[src/rtl/fc_layer_seq.sv]
// Sequencer for one FC stage: loads an activation vector serially onto a parallel bus,
// waits for the combinational neuron bank to settle, then captures and drains its outputs.
module fc_layer_seq #(
    parameter int unsigned WIDTH  = 8,
    parameter int unsigned IN     = 128,
    parameter int unsigned OUT    = 10,
    parameter int unsigned ZW     = WIDTH * 2 + $clog2(IN),
    parameter int unsigned SETTLE = 2
) (
    input  logic                    clk,
    input  logic                    rst,
    input  logic                    in_valid,
    output logic                    in_ready,
    input  logic [WIDTH-1:0]        in_data,
    input  logic                    in_last,
    output logic [IN*WIDTH-1:0]     x_bus,
    input  logic [OUT*ZW-1:0]       z_bus,
    output logic                    out_valid,
    input  logic                    out_ready,
    output logic [ZW-1:0]           out_data,
    output logic [$clog2(OUT)-1:0]  out_idx,
    output logic                    out_last,
    output logic                    busy,
    output logic                    err
);

    localparam int unsigned CW = $clog2(IN);
    localparam int unsigned OW = $clog2(OUT);
    localparam int unsigned SW = (SETTLE > 1) ? $clog2(SETTLE) : 1;
    localparam int unsigned SettleInit = (SETTLE > 0) ? SETTLE - 1 : 0;

    typedef enum logic [1:0] {StLoad, StSettle, StCapture, StDrain} state_e;

    state_e             state_q, state_d;
    logic [CW-1:0]      in_cnt_q, in_cnt_d;
    logic [SW-1:0]      settle_q, settle_d;
    logic [OW-1:0]      idx_q, idx_d;
    logic               err_q, err_d;
    logic [IN*WIDTH-1:0] x_q;
    logic [OUT*ZW-1:0]  res_q;
    logic               last_elem;
    logic               accept;

    assign last_elem = (in_cnt_q == CW'(IN - 1));
    assign accept    = (state_q == StLoad) && in_valid;

    always_comb begin
        state_d   = state_q;
        in_cnt_d  = in_cnt_q;
        settle_d  = settle_q;
        idx_d     = idx_q;
        err_d     = err_q;
        in_ready  = 1'b0;
        out_valid = 1'b0;
        unique case (state_q)
            StLoad: begin
                in_ready = 1'b1;
                if (in_valid) begin
                    // Framing is checked only; the count alone defines the vector boundary.
                    if (in_last != last_elem) err_d = 1'b1;
                    if (last_elem) begin
                        in_cnt_d = '0;
                        if (SETTLE == 0) begin
                            state_d = StCapture;
                        end else begin
                            state_d  = StSettle;
                            settle_d = SW'(SettleInit);
                        end
                    end else begin
                        in_cnt_d = in_cnt_q + 1'b1;
                    end
                end
            end
            StSettle: begin
                if (settle_q == '0) state_d = StCapture;
                else                settle_d = settle_q - 1'b1;
            end
            StCapture: begin
                idx_d   = '0;
                state_d = StDrain;
            end
            StDrain: begin
                out_valid = 1'b1;
                if (out_ready) begin
                    if (idx_q == OW'(OUT - 1)) begin
                        idx_d   = '0;
                        state_d = StLoad;
                    end else begin
                        idx_d = idx_q + 1'b1;
                    end
                end
            end
            default: state_d = StLoad;
        endcase
    end

    always_ff @(posedge clk) begin
        if (rst) begin
            state_q  <= StLoad;
            in_cnt_q <= '0;
            settle_q <= '0;
            idx_q    <= '0;
            err_q    <= 1'b0;
            x_q      <= '0;
            res_q    <= '0;
        end else begin
            state_q  <= state_d;
            in_cnt_q <= in_cnt_d;
            settle_q <= settle_d;
            idx_q    <= idx_d;
            err_q    <= err_d;
            if (accept) x_q[in_cnt_q * WIDTH +: WIDTH] <= in_data;
            if (state_q == StCapture) res_q <= z_bus;
        end
    end

    assign x_bus    = x_q;
    assign out_data = res_q[idx_q * ZW +: ZW];
    assign out_idx  = idx_q;
    assign out_last = out_valid && (idx_q == OW'(OUT - 1));
    assign busy     = (state_q != StLoad);
    assign err      = err_q;

endmodule

[config.mk]
export PLATFORM = ihp-sg13g2
export DESIGN_NAME = fc_layer_seq
export DESIGN_NICKNAME = d
export VERILOG_FILES = /design/src/rtl/fc_layer_seq.sv
export SDC_FILE = /design/constraint.sdc
export NUM_CORES = 2
export LEC_CHECK = 0
export BUFFER_PORTS_ARGS = -buffer_cell sg13g2_buf_4
export CAP_MARGIN = 20
export CORE_ASPECT_RATIO = 2
export CORE_MARGIN = 24
export CORE_UTILIZATION = 60
export DETAILED_ROUTE_END_ITERATION = 8
export HOLD_SLACK_MARGIN = 0.1
export PLACE_DENSITY_LB_ADDON = 0.12
export SLEW_MARGIN = 5
export SYNTH_ARGS = -nofsm -noshare
export SYNTH_HDL_FRONTEND = slang
export SYNTH_SLANG_ARGS = --single-unit
export TNS_END_PERCENT = 1
[constraint.sdc]
create_clock -name clk -period 3.6 [get_ports clk]
set_input_delay 0 -clock clk [delete_from_list [all_inputs] [get_ports clk]]
set_output_delay 0 -clock clk [all_outputs]
set_load 0.05 [all_outputs]
==> metrics.txt <==
Total Routed Length roughly 400000 microns; first-pass GRT wire length 547000 microns; Worst Path Arrival 2.99 ns; Register Area roughly 62000 sq um; final hold viol count 0; DP Area 133000 sq um; area occupied by multi-input gates 38500 sq um; leakage 3250 nW; Metal4 WL 47400 microns; f_max 0.368 GHz; crit path time final 2.72 ns; fin area between 150000 and 200000 sq um; initial drt markers 6626; routing usage on Metal3 between 30% and 40%; CTS tree built; post-CTS repair timing setup buffer count 0; top-count cell post-synth nand2_1; Slew @ Worst Pin between 1 and 1.5 ns; clock power share between 30% and 40%; total negative slack 0 ns; Max-cap violations 0; Ports 1299; Synth Instances between 6000 and 7000; required time worst endpoint about 3.9 ns; Metal2 WL around 170000 microns; hold path cells 4; post-synth top area share a little under three fifths; die area 226000 sq um; RePlAce Congestion about 0.66; Area contributors post-synth dfrbpq_1 57%, nand2_1 9.1%, a21oi_1 6.1%; final worst-path cycle share 75.6%; total power 34.4 mW; synthesized area 108000 sq um; Tot GR Track Use between 20 and 25%; core area 179000 sq um; maximum vdd drop 8.79 mV; # clock sinks between 1000 and 1500; Combinational Power Share ~5.8%; Setup Crit Path Kind register to register; Non-Filler Instances about 9200; sequential power share 56.5%; cell area power density approximately 230 nW/um^2; CTS resizes 0; CTS buffer count 208; GR Layer Usage Metal2 50.7%; reg2reg path depth 6; DP Wirelength 291000 microns; CP endpoint kind register; P_sw 5.85 mW; sequential fraction of the synthesis area 57.3%; drt first pass iters 5; vias per inst 6.64; clock root buffer master buf_16; dpl cells 8540; fin. max-slew vios 0; YS warnings 1; unrepaired setup endpoints after global routing no; clock buffer depth 4; Port-buffer cells 1298; Cell Rows approximately 160; n_taps 0; Clk Latency, worst-skew pair 0.43 ns; Layout Area Growth over Synthesis 38.6%; Metal4 Resource Use GR under 10%; Vias 61170; Setup crit start kind register; Worst Hold Class primary input to register; post-synth cell types 39; H-tree level count 5; pre-CTS WS 0.940 ns; grt peak-use layer Metal2; failing checks max-fanout violations; vias in the first global route 57800; Commonest cells post-synth 1355 x nand2_1, 1269 x dfrbpq_1, 730 x a21oi_1, 430 x o21ai_1, 303 x buf_1; Initial Util 60.4%; aggregate global routing overflow 0; clk slew on worst S/H paths 0.03 ns; fill count about 5700; die height 649 microns; Post-Route Skew 0.0206 ns; Metal3 wire length 172000 microns; Chip Width 349 microns; worst rel slew slack 58.4%; share of post-route cells with drive strength above 1 around 17%; Primary FF master, synth dfrbpq_1; post-synth top area cell dfrbpq_1; critical path fanouts, max 8; register bit total from synthesis 1269; Syn Area/Cell 17.9 sq um; Routed Antenna Nets 0; outcome finished with violations; DRC 0; Final setup viols 0; largest net degree at the start of global routing 17; pins over their fanout limit 1; antenna violations before repair 2; internal power around 28 mW; switching share of power approximately 17%; drt wl/cell between 40 and 50 microns; Nets 9452; Final WS setup 0.879 ns
-- worst paths after layout --
path,to,slack [ns],from
min reg2reg,x_bus[933],0.28,x_bus[933]
min,res_q[188],0.20,z_bus[188]
max reg2reg,x_bus[940],0.88,in_cnt_q[3]
max,x_bus[940],0.88,in_cnt_q[3]
-- state kept, by name, summed over array words and instances, names as in the netlist --
signal and cells:
state_q 2, err 1, settle_q 1, x_bus 1024, out_idx 4, res_q 230, in_cnt_q 7
-- cells by family (layout without fill, tap and decap cells) --
| group | Yosys count | count (layout) | share of synthesized area [%] |
|---|---|---|---|
| and+or+nand+nor | 2573 | 2573 | 20.2 |
| other | 1 | 1270 | 0.00669 |
| buffers and inverters | 741 | 2608 | 7.19 |
| xor gates and xnor gates | 11 | 11 | 0.147 |
| AOI/OAI and AO/OA | 1285 | 1285 | 11.0 |
| DFF | 1269 | 1269 | 57.3 |
| muxes | 194 | 194 | 4.09 |
-- through the flow --
step / hold WS [ns] / util [%]
finish: 0.201 / 83.8
global route: 0.108 / 83.8
CTS: 0.100 / 83.8
detailed placement: 0.175 / 74.3
global placement: 0.171 / 74.3
floorplan: 0.106 / -
-- power groups by stage --
stage,combinational (mW),clock [mW],sequential [mW]
final,1.98,13.0,19.4
after global routing,2.07,13.4,19.4
after CTS,1.77,12.8,19.4
after detailed placement,1.46,0,19.5
after global placement,1.44,0,19.5
after floorplan,0.952,0,19.5
-- final cells by class --
cell class,count,share of cell area [%]
sequential,1269,41.4
multi-input combinational,4063,25.6
clock buffer,210,6.32
tie,1269,6.13
timing repair buffer,2379,20.5
inverter,19,0.0724
antenna,1,0.00362
-- routing by layer --
| layer | share of wire [%] | vias up |
|---|---|---|
| Metal5 | 1.5 | - |
| Metal4 | 12 | 315 |
| Metal3 | 43 | 4778 |
| Metal2 | 43 | 29753 |
| Metal1 | - | 26324 |
-- cells in the final DEF, fill, tap and decap left out, types with 130 or more instances in the layout --
master         instances
nand3b_1             228
o21ai_1              430
tiehi               1269
dfrbpq_1            1269
dlygate4sd3_1        459
nand3_1              130
buf_1                607
nand2b_1             154
a21oi_1              730
buf_16               209
nand2_1             1355
buf_4               1298
nor2b_1              190
nor2_1               205
mux2_1               148
-- timing repair --
item                                    in CTS  in global routing
hold buffers                               458                  1
endpoints found under the setup margin       0                  0
hold endpoints to repair                   500                  1
-- critical path: stages (launching register included) --
cell,delay [ns]
dfrbpq_1,0.21
buf_1,0.17
buf_1,0.17
nand2b_1,0.27
nor2_1,0.87
nand2_1,0.63
o21ai_1,0.23
Power figures use the tool's default switching activity.
